`src/rtl/wb_arbiter.sv`:
```
// Writeback arbiter: per-source result FIFOs feeding the register file write ports
// through a round-robin grant stage and a registered output stage.

package reg_pkg;
    localparam int unsigned WORD_SIZE     = 32;
    localparam int unsigned NUM_PHYS_REGS = 64;
    localparam int unsigned IW            = $clog2(NUM_PHYS_REGS);

    typedef struct packed {
        logic                 en;
        logic [IW-1:0]        index_in;
        logic [WORD_SIZE-1:0] data_in;
    } RegFileWritePort;
endpackage

module wb_arbiter #(
    parameter int unsigned WORD_SIZE       = reg_pkg::WORD_SIZE,
    parameter int unsigned NUM_PHYS_REGS   = reg_pkg::NUM_PHYS_REGS,
    parameter int unsigned NUM_SOURCES     = 4,
    parameter int unsigned NUM_WRITE_PORTS = 2,
    parameter int unsigned FIFO_DEPTH      = 2,
    localparam int unsigned IW             = $clog2(NUM_PHYS_REGS)
) (
    input  logic                                          clk,
    input  logic                                          rst,
    input  logic [NUM_SOURCES-1:0]                        src_valid,
    output logic [NUM_SOURCES-1:0]                        src_ready,
    input  logic [IW-1:0]                                 src_index [NUM_SOURCES],
    input  logic [WORD_SIZE-1:0]                          src_data  [NUM_SOURCES],
    output reg_pkg::RegFileWritePort [NUM_WRITE_PORTS-1:0] write_ports
);

    localparam int unsigned PW = (FIFO_DEPTH > 1) ? $clog2(FIFO_DEPTH) : 1;
    localparam int unsigned CW = $clog2(FIFO_DEPTH) + 1;
    localparam int unsigned SW = (NUM_SOURCES > 1) ? $clog2(NUM_SOURCES) : 1;

    logic [IW-1:0]        idx_mem  [NUM_SOURCES][FIFO_DEPTH];
    logic [WORD_SIZE-1:0] data_mem [NUM_SOURCES][FIFO_DEPTH];
    logic [PW-1:0]        head     [NUM_SOURCES];
    logic [PW-1:0]        tail     [NUM_SOURCES];
    logic [CW-1:0]        count    [NUM_SOURCES];
    logic [SW-1:0]        rr_ptr;

    logic [SW-1:0]        rr_next;
    logic [NUM_SOURCES-1:0] push;
    logic [NUM_SOURCES-1:0] grant;
    logic [NUM_WRITE_PORTS-1:0] port_valid;
    logic [SW-1:0]        port_src   [NUM_WRITE_PORTS];
    logic [IW-1:0]        head_index [NUM_SOURCES];
    logic [WORD_SIZE-1:0] head_data  [NUM_SOURCES];

    function automatic logic [PW-1:0] ptr_inc(input logic [PW-1:0] p);
        return (p == PW'(FIFO_DEPTH - 1)) ? '0 : p + PW'(1);
    endfunction

    // Ready is a pure function of occupancy, so a full FIFO never passes through.
    always_comb begin
        for (int unsigned s = 0; s < NUM_SOURCES; s++) begin
            src_ready[s]  = (count[s] < CW'(FIFO_DEPTH)) && !rst;
            push[s]       = src_valid[s] && src_ready[s];
            head_index[s] = idx_mem[s][head[s]];
            head_data[s]  = data_mem[s][head[s]];
        end
    end

    // Round-robin scan from rr_ptr; the k-th non-empty source lands on port k.
    always_comb begin
        int unsigned n;
        int unsigned s;
        grant      = '0;
        port_valid = '0;
        rr_next    = rr_ptr;
        n          = 0;
        s          = 0;
        for (int unsigned p = 0; p < NUM_WRITE_PORTS; p++) begin
            port_src[p] = '0;
        end
        for (int unsigned k = 0; k < NUM_SOURCES; k++) begin
            s = 32'(rr_ptr) + k;
            if (s >= NUM_SOURCES) begin
                s = s - NUM_SOURCES;
            end
            if ((count[s] != '0) && (n < NUM_WRITE_PORTS)) begin
                grant[s]      = 1'b1;
                port_valid[n] = 1'b1;
                port_src[n]   = SW'(s);
                rr_next       = (s == NUM_SOURCES - 1) ? '0 : SW'(s + 1);
                n             = n + 1;
            end
        end
    end

    // FIFO bookkeeping and round-robin pointer.
    always_ff @(posedge clk) begin
        if (rst) begin
            rr_ptr <= '0;
            for (int unsigned s = 0; s < NUM_SOURCES; s++) begin
                count[s] <= '0;
                head[s]  <= '0;
                tail[s]  <= '0;
            end
        end else begin
            rr_ptr <= rr_next;
            for (int unsigned s = 0; s < NUM_SOURCES; s++) begin
                if (push[s]) begin
                    tail[s] <= ptr_inc(tail[s]);
                end
                if (grant[s]) begin
                    head[s] <= ptr_inc(head[s]);
                end
                if (push[s] && !grant[s]) begin
                    count[s] <= count[s] + CW'(1);
                end else if (!push[s] && grant[s]) begin
                    count[s] <= count[s] - CW'(1);
                end
            end
        end
    end

    // Storage needs no reset: only entries counted as valid are ever read out.
    always_ff @(posedge clk) begin
        for (int unsigned s = 0; s < NUM_SOURCES; s++) begin
            if (push[s]) begin
                idx_mem[s][tail[s]]  <= src_index[s];
                data_mem[s][tail[s]] <= src_data[s];
            end
        end
    end

    // Registered write-port stage; idle ports are driven to all zeros.
    always_ff @(posedge clk) begin
        for (int unsigned p = 0; p < NUM_WRITE_PORTS; p++) begin
            if (rst || !port_valid[p]) begin
                write_ports[p] <= '0;
            end else begin
                write_ports[p].en       <= 1'b1;
                write_ports[p].index_in <= head_index[port_src[p]];
                write_ports[p].data_in  <= head_data[port_src[p]];
            end
        end
    end

endmodule

```
`config.mk`:
```
export PLATFORM = asap7
export DESIGN_NAME = wb_arbiter
export DESIGN_NICKNAME = d
export VERILOG_FILES = /design/src/rtl/wb_arbiter.sv
export SDC_FILE = /design/constraint.sdc
export NUM_CORES = 1
export LEC_CHECK = 0
export ABC_AREA = 1
export ABC_CLOCK_PERIOD_IN_PS = 1330
export CORE_UTILIZATION = 47
export CORNER = WC
export DETAILED_ROUTE_END_ITERATION = 8
export DONT_BUFFER_PORTS = 1
export MAX_ROUTING_LAYER = M5
export PLACE_DENSITY_LB_ADDON = 0.15
export REMOVE_ABC_BUFFERS = 1
export SLEW_MARGIN = 20
export SYNTH_ARGS = -nofsm -noshare
export SYNTH_HDL_FRONTEND = slang
export SYNTH_SLANG_ARGS = --single-unit
```
`constraint.sdc`:
```
# times in ps, capacitances in fF
create_clock -name clk -period 1330 [get_ports clk]
set_input_delay 133 -clock clk [delete_from_list [all_inputs] [get_ports clk]]
set_output_delay 133 -clock clk [all_outputs]
set_load 1 [all_outputs]
```
`asap7_excerpts/config.mk`:
```
# Some lines of asap7/config.mk
# The design's config.mk overrides what is set with ?=.
export DONT_USE_CELLS          = *x1p*_ASAP7* *xp*_ASAP7*
export DONT_USE_CELLS          += SDF* ICG*
export IO_PLACER_H             ?= M4
export IO_PLACER_V             ?= M5
export PLACE_DENSITY ?= 0.60
export MIN_ROUTING_LAYER       ?= M2
export MIN_CLK_ROUTING_LAYER   ?= M4
export MAX_ROUTING_LAYER       ?= M7
```
`asap7_excerpts/tech.lef`:
```
# Some lines of asap7/lef/asap7_tech_1x_201209.lef
LAYER M2
  TYPE ROUTING ;
  DIRECTION HORIZONTAL ;
  WIDTH 0.018 ;
  PITCH 0.045 0.036 ;
END M2
LAYER M3
  TYPE ROUTING ;
  DIRECTION VERTICAL ;
  PITCH 0.036 ;
  WIDTH 0.018 ;
END M3
LAYER M4
  TYPE ROUTING ;
  DIRECTION HORIZONTAL ;
  PITCH 0.048 ;
  WIDTH 0.024 ;
END M4
LAYER M5
  TYPE ROUTING ;
  DIRECTION VERTICAL ;
  PITCH 0.048 ;
  WIDTH 0.024 ;
END M5
LAYER M6
  TYPE ROUTING ;
  DIRECTION HORIZONTAL ;
  PITCH 0.064 ;
  WIDTH 0.032 ;
END M6
LAYER M7
  TYPE ROUTING ;
  DIRECTION VERTICAL ;
  PITCH 0.064 ;
  WIDTH 0.032 ;
  TYPE ROUTING ;
  DIRECTION VERTICAL ;
END M7
# Some lines of asap7/lef/asap7sc7p5t_28_R_1x_220121a.lef
SITE asap7sc7p5t
  CLASS CORE ;
  SIZE 0.054 BY 0.270 ;
END asap7sc7p5t
```
`asap7_excerpts/setRC.tcl`:
```
# Some lines of asap7/setRC.tcl
# kohm/um and fF/um, for estimates until the routed wires are extracted.
set_layer_rc -layer M2 -resistance 4.62311E-02 -capacitance 1.84542E-01
set_layer_rc -layer M3 -resistance 3.63251E-02 -capacitance 1.53955E-01
set_layer_rc -layer M4 -resistance 2.03083E-02 -capacitance 1.89434E-01
set_layer_rc -layer M5 -resistance 1.93005E-02 -capacitance 1.71593E-01
set_layer_rc -layer M6 -resistance 1.18619E-02 -capacitance 1.76146E-01
set_layer_rc -layer M7 -resistance 1.25311E-02 -capacitance 1.47030E-01
set_wire_rc -signal -resistance 3.23151E-02 -capacitance 1.73323E-01
set_wire_rc -clock -resistance 5.13971E-02 -capacitance 1.44549E-01
```
`asap7_excerpts/cells.lib`:
```
/* Parts of the Liberty data used for synthesis and timing (excerpt, values as in the source).
   Cells: for some kinds of gate, the type with the most total area after synthesis of the first
   run. It also covers part of the worst setup path after layout of the first run. Delay tables are
   given for some arcs of that path, cut to the rows and columns near its slews and loads. Where
   several tables fit an arc's edges, the slowest sets its delay; tables that set no delay on this
   path are left out. Further tables are examples, with their first few index points only. All files
   have the units and conditions of the first. Other cells, attributes and tables are omitted. */
/* asap7/lib/NLDM/asap7sc7p5t_AO_RVT_SS_nldm_211120.lib.gz */
library (asap7sc7p5t_AO_RVT_SS_nldm_211120) {
  delay_model : table_lookup;
  capacitive_load_unit (1,ff);
  leakage_power_unit : "1pW";
  time_unit : "1ps";
  voltage_unit : "1V";
  nom_temperature : 100;
  nom_voltage : 0.63;
  operating_conditions (PVT_0P63V_100C) {
    process : 1;
    temperature : 100;
    voltage : 0.63;
  }
  lu_table_template (delay_template_7x7_x1) {
    variable_1 : input_net_transition;
    variable_2 : total_output_net_capacitance;
  }
  cell (AO21x1_ASAP7_75t_R) {
    area : 0.08748;
    leakage_power () {
      value : 1595.57;
    }
    pin (Y) {
      direction : output;
      function : "(A1 * A2) + (B)";
      max_capacitance : 46.08;
    }
    pin (A1) {
      direction : input;
      capacitance : 0.514506;
      rise_capacitance : 0.514506;
      fall_capacitance : 0.50706;
    }
    pin (A2) {
      direction : input;
      capacitance : 0.528252;
      rise_capacitance : 0.528014;
      fall_capacitance : 0.528252;
    }
    pin (B) {
      direction : input;
      capacitance : 0.529141;
      rise_capacitance : 0.525341;
      fall_capacitance : 0.529141;
    }
  }
  cell (AOI21x1_ASAP7_75t_R) {
    area : 0.11664;
    pin (Y) {
      direction : output;
      function : "(!A1 * !B) + (!A2 * !B)";
      max_capacitance : 23.04;
      timing () {
        related_pin : "B";
        timing_sense : negative_unate;
        timing_type : combinational;
        when : "(A1 * !A2)";
        cell_fall (delay_template_7x7_x1) {
          index_1 ("20, 40, 80");
          index_2 ("0.36, 0.72, 1.44");
          values ( \
            "12.3471, 14.2213, 17.3243", \
            "16.5252, 19.1656, 23.3249", \
            "22.3744, 25.931, 31.9735" \
          );
        }
      }
    }
    pin (A1) {
      direction : input;
      capacitance : 1.02945;
      rise_capacitance : 1.02081;
      fall_capacitance : 1.02945;
    }
    pin (A2) {
      direction : input;
      capacitance : 0.885352;
      rise_capacitance : 0.885352;
      fall_capacitance : 0.883103;
    }
    pin (B) {
      direction : input;
      capacitance : 1.06635;
      rise_capacitance : 1.06635;
      fall_capacitance : 1.06424;
    }
  }
}
/* asap7/lib/NLDM/asap7sc7p5t_INVBUF_RVT_SS_nldm_220122.lib.gz */
library (asap7sc7p5t_INVBUF_RVT_SS_nldm_211120) {
  lu_table_template (delay_template_7x7_x1) {
    variable_1 : input_net_transition;
    variable_2 : total_output_net_capacitance;
  }
  cell (BUFx2_ASAP7_75t_R) {
    area : 0.0729;
    pin (Y) {
      direction : output;
      function : "A";
      max_capacitance : 92.16;
      timing () {
        related_pin : "A";
        timing_sense : positive_unate;
        timing_type : combinational;
        cell_rise (delay_template_7x7_x1) {
          index_1 ("160, 320");
          index_2 ("11.52, 23.04");
          values ( \
            "95.437, 132.318", \
            "115.442, 152.355" \
          );
        }
      }
    }
    pin (A) {
      direction : input;
      capacitance : 0.5065;
      rise_capacitance : 0.5065;
      fall_capacitance : 0.506375;
    }
  }
  cell (INVx4_ASAP7_75t_R) {
    area : 0.08748;
    pin (Y) {
      direction : output;
      function : "!A";
      max_capacitance : 184.32;
      timing () {
        related_pin : "A";
        timing_sense : negative_unate;
        timing_type : combinational;
        cell_fall (delay_template_7x7_x1) {
          index_1 ("40, 80, 160, 320");
          index_2 ("5.76, 11.52");
          values ( \
            "22.9865, 31.6428", \
            "31.2518, 43.417", \
            "42.3885, 59.3723", \
            "57.6585, 81.3109" \
          );
        }
      }
    }
    pin (A) {
      direction : input;
      capacitance : 2.17094;
      rise_capacitance : 2.17094;
      fall_capacitance : 2.16903;
    }
  }
}
/* asap7/lib/NLDM/asap7sc7p5t_SEQ_RVT_SS_nldm_220123.lib */
library (asap7sc7p5t_SEQ_RVT_SS_nldm_220123) {
  lu_table_template (delay_template_7x7) {
    variable_1 : input_net_transition;
    variable_2 : total_output_net_capacitance;
  }
  power_lut_template (passive_power_template_7x1) {
    variable_1 : input_transition_time;
  }
  cell (DFFHQNx1_ASAP7_75t_R) {
    area : 0.2916;
    leakage_power () {
      value : 3148.24;
    }
    pin (QN) {
      direction : output;
      function : "IQN";
      max_capacitance : 46.08;
      timing () {
        related_pin : "CLK";
        timing_sense : non_unate;
        timing_type : rising_edge;
        cell_rise (delay_template_7x7) {
          index_1 ("20, 40");
          index_2 ("5.76, 11.52, 23.04");
          values ( \
            "115.641, 153.635, 227.579", \
            "122.435, 160.434, 234.392" \
          );
        }
      }
    }
    pin (CLK) {
      direction : input;
      capacitance : 0.446638;
      rise_capacitance : 0.446567;
      fall_capacitance : 0.446638;
      internal_power () {
        when : "(!D * !QN)";
        fall_power (passive_power_template_7x1) {
          index_1 ("5, 10, 20");
          values ( \
            "0.451302, 0.449199, 0.445102" \
          );
        }
      }
    }
    pin (D) {
      direction : input;
      capacitance : 0.524726;
      rise_capacitance : 0.524726;
      fall_capacitance : 0.518657;
    }
    ff (IQN,IQNN) {
      clocked_on : "CLK";
      next_state : "!D";
    }
  }
}
/* asap7/lib/NLDM/asap7sc7p5t_SIMPLE_RVT_SS_nldm_211120.lib.gz */
library (asap7sc7p5t_SIMPLE_RVT_SS_nldm_211120) {
  lu_table_template (delay_template_7x7_x1) {
    variable_1 : input_net_transition;
    variable_2 : total_output_net_capacitance;
  }
  power_lut_template (power_template_7x7_x1) {
    variable_1 : input_transition_time;
    variable_2 : total_output_net_capacitance;
  }
  cell (NAND2x1_ASAP7_75t_R) {
    area : 0.08748;
    leakage_power () {
      value : 1019.9;
    }
    pin (Y) {
      direction : output;
      function : "(!A) + (!B)";
      max_capacitance : 46.08;
      timing () {
        related_pin : "B";
        timing_sense : negative_unate;
        timing_type : combinational;
        cell_rise (delay_template_7x7_x1) {
          index_1 ("20, 40");
          index_2 ("0.72, 1.44, 2.88");
          values ( \
            "17.548, 22.3197, 31.8669", \
            "23.1055, 29.3877, 39.2225" \
          );
        }
      }
      internal_power () {
        related_pin : "B";
        rise_power (power_template_7x7_x1) {
          index_1 ("5, 10, 20");
          index_2 ("0.72, 1.44");
          values ( \
            "0.154834, 0.159677", \
            "0.148475, 0.154539", \
            "0.143537, 0.146808" \
          );
        }
      }
    }
    pin (A) {
      direction : input;
      capacitance : 0.924899;
      rise_capacitance : 0.924899;
      fall_capacitance : 0.89242;
    }
    pin (B) {
      direction : input;
      capacitance : 0.924444;
      rise_capacitance : 0.924352;
      fall_capacitance : 0.924444;
    }
  }
  cell (NOR2x1_ASAP7_75t_R) {
    area : 0.08748;
    leakage_power () {
      value : 1352.53;
    }
    pin (Y) {
      direction : output;
      function : "(!A * !B)";
      max_capacitance : 46.08;
      timing () {
        related_pin : "B";
        timing_sense : negative_unate;
        timing_type : combinational;
        cell_rise (delay_template_7x7_x1) {
          index_1 ("20, 40, 80, 160");
          index_2 ("1.44, 2.88, 5.76, 11.52");
          values ( \
            "21.2471, 30.6211, 48.9933, 85.4895", \
            "26.8619, 36.9603, 55.316, 91.9271", \
            "33.7926, 47.462, 68.3238, 104.858", \
            "42.3245, 60.5409, 88.2329, 130.883" \
          );
        }
      }
    }
    pin (A) {
      direction : input;
      capacitance : 0.940205;
      rise_capacitance : 0.913092;
      fall_capacitance : 0.940205;
    }
    pin (B) {
      direction : input;
      capacitance : 0.955654;
      rise_capacitance : 0.955654;
      fall_capacitance : 0.953931;
    }
  }
}
```
# Cells and area after synthesis of the first run, for the excerpt's cell types
# synth_cells_by_type
lib_cell,n,total_area_um2
DFFHQNx1,400,116.640
NAND2x1,381,33.330
AO21x1,317,27.731
AOI21x1,219,25.544
NOR2x1,267,23.357
BUFx2,121,8.821
INVx4,1,0.087
types not in the excerpt (22),602,55.929
total,2308,291.440

# Slew, load and delay along the final worst setup path of the first run
# Loads are pin plus wire capacitance. Wire resistance can move a delay away from a plain table lookup.
# layout_launch
path_type,reg-to-reg
launch_clock_arrival_ps,139.0
# layout_arcs
lib_cell,arc,edges,wire_delay_in_ps,input_slew_ps,load_fF,arc_delay_ps,out_arrival_ps
DFFHQNx1,CLK to QN,rise to rise,0.0,24.4,10.05,145.1,284.1
BUFx2,A to Y,rise to rise,0.4,162.1,12.44,97.9,382.4
INVx4,A to Y,rise to fall,1.5,99.9,10.65,44.8,428.7
NOR2x1,B to Y,fall to rise,0.9,54.4,3.73,46.3,475.9
NAND2x1,B to Y,rise to fall,0.2,84.3,1.01,25.7,501.8
NAND2x1,B to Y,fall to rise,0.1,29.5,1.91,28.8,530.7
NOR2x2,A to Y,rise to fall,0.2,39.8,9.28,43.5,574.3
NAND2x1,A to Y,fall to rise,1.7,60.6,0.66,31.3,607.3
AND4x1,A to Y,rise to rise,0.1,31.8,1.97,56.4,663.8
AOI21x1,B to Y,rise to fall,0.2,41.3,0.65,18.9,682.9
BUFx5,A to Y,fall to fall,0.1,32.0,54.60,77.1,760.0
INVx4,A to Y,fall to rise,31.7,166.8,50.56,141.7,933.4
BUFx2,A to Y,rise to rise,13.0,220.4,17.07,118.6,1065.0
NAND2x1,B to Y,rise to fall,4.2,136.7,1.01,30.2,1099.4
NAND2x1,A to Y,fall to rise,0.1,37.8,1.26,30.3,1129.9
AOI21x1,A1 to Y,rise to fall,0.2,33.0,0.59,18.4,1148.4
# layout_path_end
arrival_ps,1148.5
required_time_ps,1446.1
setup_slack_ps,297.6

==> impl_metrics.yaml, run 1 <==
clock_tree:
  clockRootBuffer: "BUFx8"
  clk_pin_slew_ps: 24
  cts_tree: "built"
  cts_buffer_depth: 3
  cts_sinks: 400
  clk_latency_ps: 139
  cts_buffers: 24
  htree_levels: 1
routing:
  drt_first_pass_iters: 4
  drc: 0
  dr.first_iter.drc_count: 346
  drtAntennaViolNets: 0
  vias_per_cell: 7.44
  wl_m3_um: 3570
  wl_per_cell_um: 2.71
  vias: 19861
  drt-m2-wl_um: 2820
  totalWireLength_um: 7220
  m4_length_um: 597
die:
  design.core.area_sq_um: 610
  initial_core_util: 0.478
  ios: 240
  die-height_um: 26.9
  dieArea_sq_um: 724
  rows: 91
  die_w_um: 26.9
sta:
  skew_ps: 15.2
  max_freq_mhz: 969
  min_period_ps: 1032
  setup_slack_ps: 298
  final_hold_viol_count: 0
  tightest_slew_ps: 237
  final.setup.tns_ps: 0
  maxSlewViolCount: 0
  rsz0062_at_grt: "no"
  finalCritPeriodShare: 0.776
  finalSetupViolCount: 0
  slew_headroom: 0.261
setup_path:
  cp.arrival_ps: 1148
  r2r-end: "write_ports[46]$_SDFF_PP0_"
  cp-start-kind: "register"
  cp.required_ps: 1446
  reg2reg_depth: 15
  r2r_slack_ps: 298
  r2r_start: "rr_ptr[0]$_SDFFE_PP0P_"
  cp_max_fo: 45
  path_class: "reg -> reg"
  crit_path_end_kind: "register"
global_route:
  grt_usage: 0.152
  overflow: 0
  grt_max_degree: 78
  grt_pass1_vias: 17967
  grt_pass1_wl_um: 10600
synth:
  async_flop_share: 0
  ys_seq_area_frac: 0.400
  synth.distinct_cells: 29
  synthCells: 2308
  ys_top_cells_by_area: "DFFHQNx1 (40%), NAND2x1 (11%), AO21x1 (9.5%)"
  synthFlopType: "DFFHQNx1"
  syn_area_sq_um: 291
  ys.warnings.count: 1
  yosys.area.top_type_share: 0.400
  ys_ff_latch: 400
  synth_top_cell_by_area: "DFFHQNx1"
  syn_avg_cell_area_sq_um: 0.126
final_layout:
  fin_nets: 2626
  layout-drive-gt1-share: 0.281
  n_antenna_cell: 0
  final_cell_mix: "DFFHQNx1 (396), NAND2x1 (381), AO21x1 (317), BUFx2 (272), NOR2x1 (267)"
  area_growth_pct: 9.64
  final_common_cell: "DFFHQNx1"
  finalInstanceArea_sq_um: 320
placement:
  io_buffers: 0
  place.gp.congestion: 0.632
  detailed_place.area_sq_um: 286
  dpl_worst_slack_ps: 340
  dp_hpwl_um: 4440
hold_path:
  hold_depth: 2
  hp-start: "rst"
  hold_path_end: "tail[1]$_SDFFCE_PP0P_"
  hold_class: "in -> reg"
status:
  status: "completed"
job:
  cap_violations: 0
-- sequential cells by signal, indices dropped and copies added (netlist names) --
signal       cells
count            8
data_mem       256
head             4
idx_mem         48
rr_ptr           2
tail             4
write_ports     78
-- cell usage after synthesis, types with 2 or more instances --
cell,instances
AOI21x1,219
AO21x1,317
BUFx2,121
BUFx4f,4
INVx2,3
BUFx6f,12
XOR2x2,4
AND2x2,161
BUFx3,29
OR3x1,2
NAND2x1,381
AOI22x1,3
NAND3x1,10
OAI21x1,87
NOR2x2,5
AND3x1,6
XNOR2x2,2
DFFHQNx1,400
NAND2x2,6
OA21x2,159
NOR2x1,267
INVx1,103
-- critical path, cell delays in order, from the launching register on --
cell and delay [ps]:
DFFHQNx1 145, BUFx2 98, INVx4 45, NOR2x1 46, NAND2x1 26, NAND2x1 29, NOR2x2 44, NAND2x1 31
AND4x1 56, AOI21x1 19, BUFx5 77, INVx4 142, BUFx2 119, NAND2x1 30, NAND2x1 30, AOI21x1 18
-- per-layer routing --
layer / vias up / share of wire / track usage
M1: 7795 / - / -
M2: 10894 / 0.39 / 0.269
M3: 992 / 0.49 / 0.244
M4: 180 / 0.083 / 0.0272
M5: 0 / 0.031 / 0.0260
M6: 0 / 0 / -
M7: - / 0 / -
-- logic make-up (layout without fill, tap and decap cells) --
logic type	count (synthesis)	in the layout	share of synthesized area
AO/OA/AOI/OAI	786	786	0.275
AND/OR/NAND/NOR	840	840	0.257
XOR/XNOR	6	6	0.00330
flip-flops	400	400	0.400
buffers and inverters	276	454	0.0639
-- layout make-up --
type                            instances  area, sq um
Clock buffer                           38         10.1
Clock inverter                          6        0.467
Fill cell                            3180          291
Inverter                              109         5.19
Multi-Input combinational cell       1632          156
Sequential cell                       400          117
Tap cell                              182         5.31
Timing Repair Buffer                  301         25.6
-- timing repair --
action | in CTS | in global routing
gates resized for setup | 0 | 0
hold endpoints to repair | 206 | 101
setup endpoints to repair | 0 | 0
hold buffers | 156 | 101
setup buffers | 0 | 0
-- stage by stage --
step                      cells   util  hold WS, ps
final                      2668  0.524         22.0
after global routing       2668  0.524         12.2
after CTS                  2553  0.505       0.0478
after detailed placement   2353  0.469         95.7
after global placement     2353  0.469         95.6
after floorplan            2141      -         94.0
-- worst max-delay path by stage --
stage / start / end / slack (ps) / cells after the start
6_report: rr_ptr[0]$_SDFFE_PP0P_ / write_ports[46]$_SDFF_PP0_ / 298 / 15
5_1_grt: rr_ptr[0]$_SDFFE_PP0P_ / write_ports[49]$_SDFF_PP0_ / 263 / 15
4_1_cts: rr_ptr[0]$_SDFFE_PP0P_ / write_ports[46]$_SDFF_PP0_ / 319 / 15
3_5_place_dp: rr_ptr[0]$_SDFFE_PP0P_ / write_ports[48]$_SDFF_PP0_ / 340 / 15
3_3_place_gp: rr_ptr[0]$_SDFFE_PP0P_ / write_ports[48]$_SDFF_PP0_ / 353 / 15
2_1_floorplan: rr_ptr[0]$_SDFFE_PP0P_ / write_ports[39]$_SDFF_PP0_ / -156 / 12
Power of run 1 is not shown: default switching activity piles up to over one toggle a cycle in this logic, so the estimate is an artifact.
==> run 2, diff against run 1 <==
ABC_CLOCK_PERIOD_IN_PS = 870   (was 1330)
clock period = 870 ps   (was 1330 ps; I/O delays follow)
==> run 2 against run 1 <==
Die area did not move. Final cell count up 8.0%. Clock-buffer cell count shrank 7. Fmax increased by 33%. Largest cell class unchanged. Highest routed layer unchanged.
==> impl_metrics.yaml, run 2 (synthesis results as in run 1) <==
status:
  status: "completed"
global_route:
  grt_max_degree: 78
  grt_pass1_wl_um: 10900
  use_m3: 0.248
  grt_pass1_vias: 19814
  m2_usage: 0.279
  grt_usage: 0.153
  overflow: 0
  grt.m4_usage: 0.0203
  busiest_layer: "M2"
clock_tree:
  clk_pin_slew_ps: 24
  cts_buffer_depth: 3
  cts_sinks: 400
  htree_levels: 1
  clk_latency_ps: 142
  cts_buffers: 24
  cts_tree: "built"
  postCtsSetupBuffers: 0
  clockRootBuffer: "BUFx8"
final_layout:
  final_core_util: 0.547
  area_growth_pct: 14.5
  fin_nets: 2839
  final_common_cell: "BUFx2"
  final_cell_mix: "BUFx2 (484), DFFHQNx1 (396), NAND2x1 (381), AO21x1 (317), NOR2x1 (267)"
  layout-drive-gt1-share: 0.338
  stdcell_count: 2881
  largest_reg_flops: 256
  n_antenna_cell: 0
die:
  ios: 240
  design.core.area_sq_um: 610
  rows: 91
  initial_core_util: 0.478
  die_w_um: 26.9
  die-height_um: 26.9
  dieArea_sq_um: 724
sta:
  finalSetupViolCount: 0
  maxSlewViolCount: 0
  rsz0062_at_grt: "no"
  skew_ps: 18.4
  tightest_slew_ps: 237
  final.setup.tns_ps: 0
  final_hold_viol_count: 0
  setup_slack_ps: 95.2
  slew_headroom: 0.259
  min_period_ps: 775
  finalCritPeriodShare: 0.891
  max_freq_mhz: 1290
routing:
  drt_first_pass_iters: 4
  totalWireLength_um: 7210
  drc: 0
  drtAntennaViolNets: 0
  vias: 20986
  vias_per_cell: 7.28
  dr.first_iter.drc_count: 285
  wl_per_cell_um: 2.50
hold_path:
  hold_depth: 3
  hold_class: "in -> reg"
setup_path:
  cp_max_fo: 23
  cp.arrival_ps: 883
  cp.required_ps: 978
  worstPathCellList: "BUFx2 > XOR2x2 > AOI21x1 > NOR2x2 > NOR2x2 > NOR2x1 > AOI22x1 > OAI21x1 > BUFx6f > AOI21x1 > NAND2x1 > AOI21x1"
  path_class: "reg -> reg"
  critPathMaxStageDelay_ps: 164
  reg2reg_depth: 12
  cp_common_cell: "AOI21x1"
  crit_path_end_kind: "register"
  cp-start-kind: "register"
  crit_path_top_delay_cell: "DFFHQNx1"
placement:
  dpl_worst_slack_ps: 116
  dp_cells: 2372
  io_buffers: 0
  place.gp.congestion: 0.635
  dp_hpwl_um: 4700
job:
  cap_violations: 0
run 2: changes by cell type in the layout (fill, tap and decap cells not counted), sizes merged:
cell / previous run / this run
BUF: 339 / 545
CKINVDC: 0 / 2
INV: 115 / 120
run 2: area by class of cell:
| class | count | area, sq um |
|---|---|---|
| clock inverters | 13 | 1.56 |
| inverters | 109 | 5.19 |
| flip-flops and latches | 400 | 117 |
| repair buffers | 514 | 39.5 |
| multi-input cells | 1632 | 156 |
| fillers | 3172 | 277 |
| well taps | 182 | 5.31 |
| clock buffers | 31 | 9.26 |
run 2: path summary, 6_finish.rpt:
path	slack (ps)	from	end
worst min-delay path	9	src_index[16]	idx_mem[1][4]$_DFFE_PP_
worst max-delay path	95	rr_ptr[0]$_SDFFE_PP0P_	write_ports[37]$_SDFF_PP0_
worst min register to register	96	data_mem[0][21]$_DFFE_PP_	data_mem[0][21]$_DFFE_PP_
worst max register to register	95	rr_ptr[0]$_SDFFE_PP0P_	write_ports[37]$_SDFF_PP0_
run 2: critical path, delay by kind of cell (launching register included):
kind,cells,cell delay [ps]
buf+inv,2,149
xor+xnor,1,71
flops,1,164
compound gates,5,201
simple gates,4,118
run 2: layer usage:
| layer | part of all wire | routed length, um | vias to the layer above |
|---|---|---|---|
| M4 | 0.076 | 550 | 185 |
| M2 | 0.41 | 2930 | 11573 |
| M3 | 0.49 | 3530 | 1007 |
| M6 | 0 | 0 | 0 |
| M7 | 0 | 0 | - |
| M5 | 0.028 | 205 | 0 |
| M1 | - | - | 8221 |
run 2: what timing repair did:
action | 4_1_cts | 5_1_grt
hold endpoints to repair | 317 | 5
resized for setup | 0 | 0
hold buffers | 458 | 5
run 2: metrics by stage:
| stage | instance area, sq um | hold WS (ps) |
|---|---|---|
| floorplan | 278 | 78.3 |
| global placement | 288 | 80.6 |
| detailed placement | 288 | 80.7 |
| CTS | 333 | 0.459 |
| global route | 334 | 0.779 |
| finish | 334 | 8.93 |
Power of run 2 is left out for the same reason.
==> run 3, diff against run 2 <==
ABC_CLOCK_PERIOD_IN_PS = 860   (was 870)
CORE_UTILIZATION = 40   (was 47)
CTS_CLUSTER_SIZE = 25   (was unset)
clock period = 860 ps   (was 870 ps; I/O delays follow)
==> run 3 against run 2 <==
Design area is essentially flat. Fmax grew 5.4%. Sequential share of layout area is essentially flat. Core utilization shrank 8.3 points. Sequential cell count is the same. Die area grew 16%. Global-route usage shrank 1.6 points. Critical endpoint is now write_ports[40]$_SDFF_PP0_. Clock skew shrank 2.6 ps. Register-to-register slack gained 30 ps. Critical path type unchanged. Wire length grew 4.6%. Largest cell class unchanged. First-iteration DRC count shrank 5.6%.
==> impl_metrics.yaml, run 3 (synthesis results as in run 1) <==
status:
  status: "completed"
routing:
  wl_m3_um: 3730
  m4_length_um: 499
  drt_first_pass_iters: 4
  dr.first_iter.drc_count: 269
  wl_per_cell_um: 2.57
  vias_per_cell: 7.10
  vias: 20801
  totalWireLength_um: 7540
  drt-m2-wl_um: 3090
  drc: 0
  drtAntennaViolNets: 0
sta:
  finalSetupViolCount: 0
  rsz0062_at_grt: "no"
  slew_headroom: 0.250
  final_hold_viol_count: 0
  max_freq_mhz: 1360
  min_period_ps: 735
  tightest_slew_ps: 240
  finalCritPeriodShare: 0.855
  final.setup.tns_ps: 0
  maxSlewViolCount: 0
  skew_ps: 15.9
setup_path:
  cp.arrival_ps: 852
  cp_max_fo: 13
  cp-start-kind: "register"
  cp.required_ps: 977
  crit_path_end_kind: "register"
  path_class: "reg -> reg"
job:
  cap_violations: 0
global_route:
  grt_pass1_wl_um: 11100
  grt_usage: 0.138
  grt_max_degree: 77
  grt_pass1_vias: 19500
  overflow: 0
final_layout:
  final_cell_mix: "BUFx2 (470), DFFHQNx1 (396), NAND2x1 (381), AO21x1 (317), NOR2x1 (267)"
  fin_nets: 2828
  largest_reg_flops: 256
  area_growth_pct: 14.5
  n_antenna_cell: 0
  final_common_cell: "BUFx2"
  nFillCells: 3673
  layout-drive-gt1-share: 0.334
clock_tree:
  htree_levels: 1
  cts_buffer_depth: 3
  cts_sinks: 400
  clockRootBuffer: "BUFx8"
  clk_latency_ps: 139
  hold_buffers: 458
  cts_buffers: 24
  clk_pin_slew_ps: 27
  postCtsSetupBuffers: 0
  cts_tree: "built"
  post_cts_resized: 0
die:
  die_w_um: 29.0
  initial_core_util: 0.405
  rows: 99
  design.core.area_sq_um: 720
  dieArea_sq_um: 841
  die-height_um: 29.0
  ios: 240
placement:
  place.gp.congestion: 0.600
  io_buffers: 0
  dp_hpwl_um: 4880
hold_path:
  hold_class: "in -> reg"
-- run 3: cell count changes in the layout (fill, tap and decap cells not counted) --
cell / change
BUFx5: -5
BUFx16f: +1
BUFx10: +3
BUFx3: +7
BUFx2: -14
INVx3: -5
BUFx4f: +5
INVx4: -1
BUFx6f: -2
CKINVDCx8: -1
CKINVDCx11: -1
INVx5: -1
BUFx24: -2
-- run 3: critical path: stages (launching register included) --
cell and delay (ps):
DFFHQNx1 141, BUFx2 67, XNOR2x2 79, OAI21x1 26, NAND2x2 31, NOR2x1 51
NOR3x1 54, AOI21x1 86, BUFx3 90, AOI21x1 31, NAND2x1 27, AOI21x1 19
-- run 3: worst paths after layout --
check	from	slack, ps	cells past startpoint	end
worst max-delay path	rr_ptr[1]$_SDFFE_PP0P_	125	11	write_ports[40]$_SDFF_PP0_
worst max register to register	rr_ptr[1]$_SDFFE_PP0P_	125	11	write_ports[40]$_SDFF_PP0_
worst min-delay path	src_data[30]	10	3	data_mem[3][30]$_DFFE_PP_
worst min register to register	idx_mem[2][3]$_DFFE_PP_	96	2	idx_mem[2][3]$_DFFE_PP_
-- run 3: layer usage --
| layer | global-route usage | vias to the layer above | share of wire |
|---|---|---|---|
| M1 | - | 8194 | - |
| M2 | 0.248 | 11483 | 0.41 |
| M3 | 0.226 | 941 | 0.49 |
| M4 | 0.0190 | 183 | 0.066 |
| M5 | 0.0172 | 0 | 0.028 |
| M6 | - | 0 | 0 |
| M7 | - | - | 0 |
-- run 3: through the flow --
stage	hold slack (ps)	worst slack, ps	std cells	cell area [sq um]	util
3_5_place_dp	84.2	146	2428	289	0.402
2_1_floorplan	77.3	-626	2141	278	-
5_1_grt	0.815	104	2931	334	0.463
3_3_place_gp	83.8	154	2428	289	0.402
4_1_cts	2.33	133	2925	332	0.462
6_report	9.97	125	2931	334	0.463
-- run 3: layout make-up --
class	count	area, sq um	share of cell area
Sequential cell	400	117	0.350
Tap cell	248	7.23	0.0217
Multi-Input combinational cell	1632	156	0.468
Clock inverter	4	0.292	0.000874
Inverter	109	5.21	0.0156
Timing Repair Buffer	503	38.8	0.116
Clock buffer	35	9.33	0.0280
Power of run 3 is left out for the same reason.
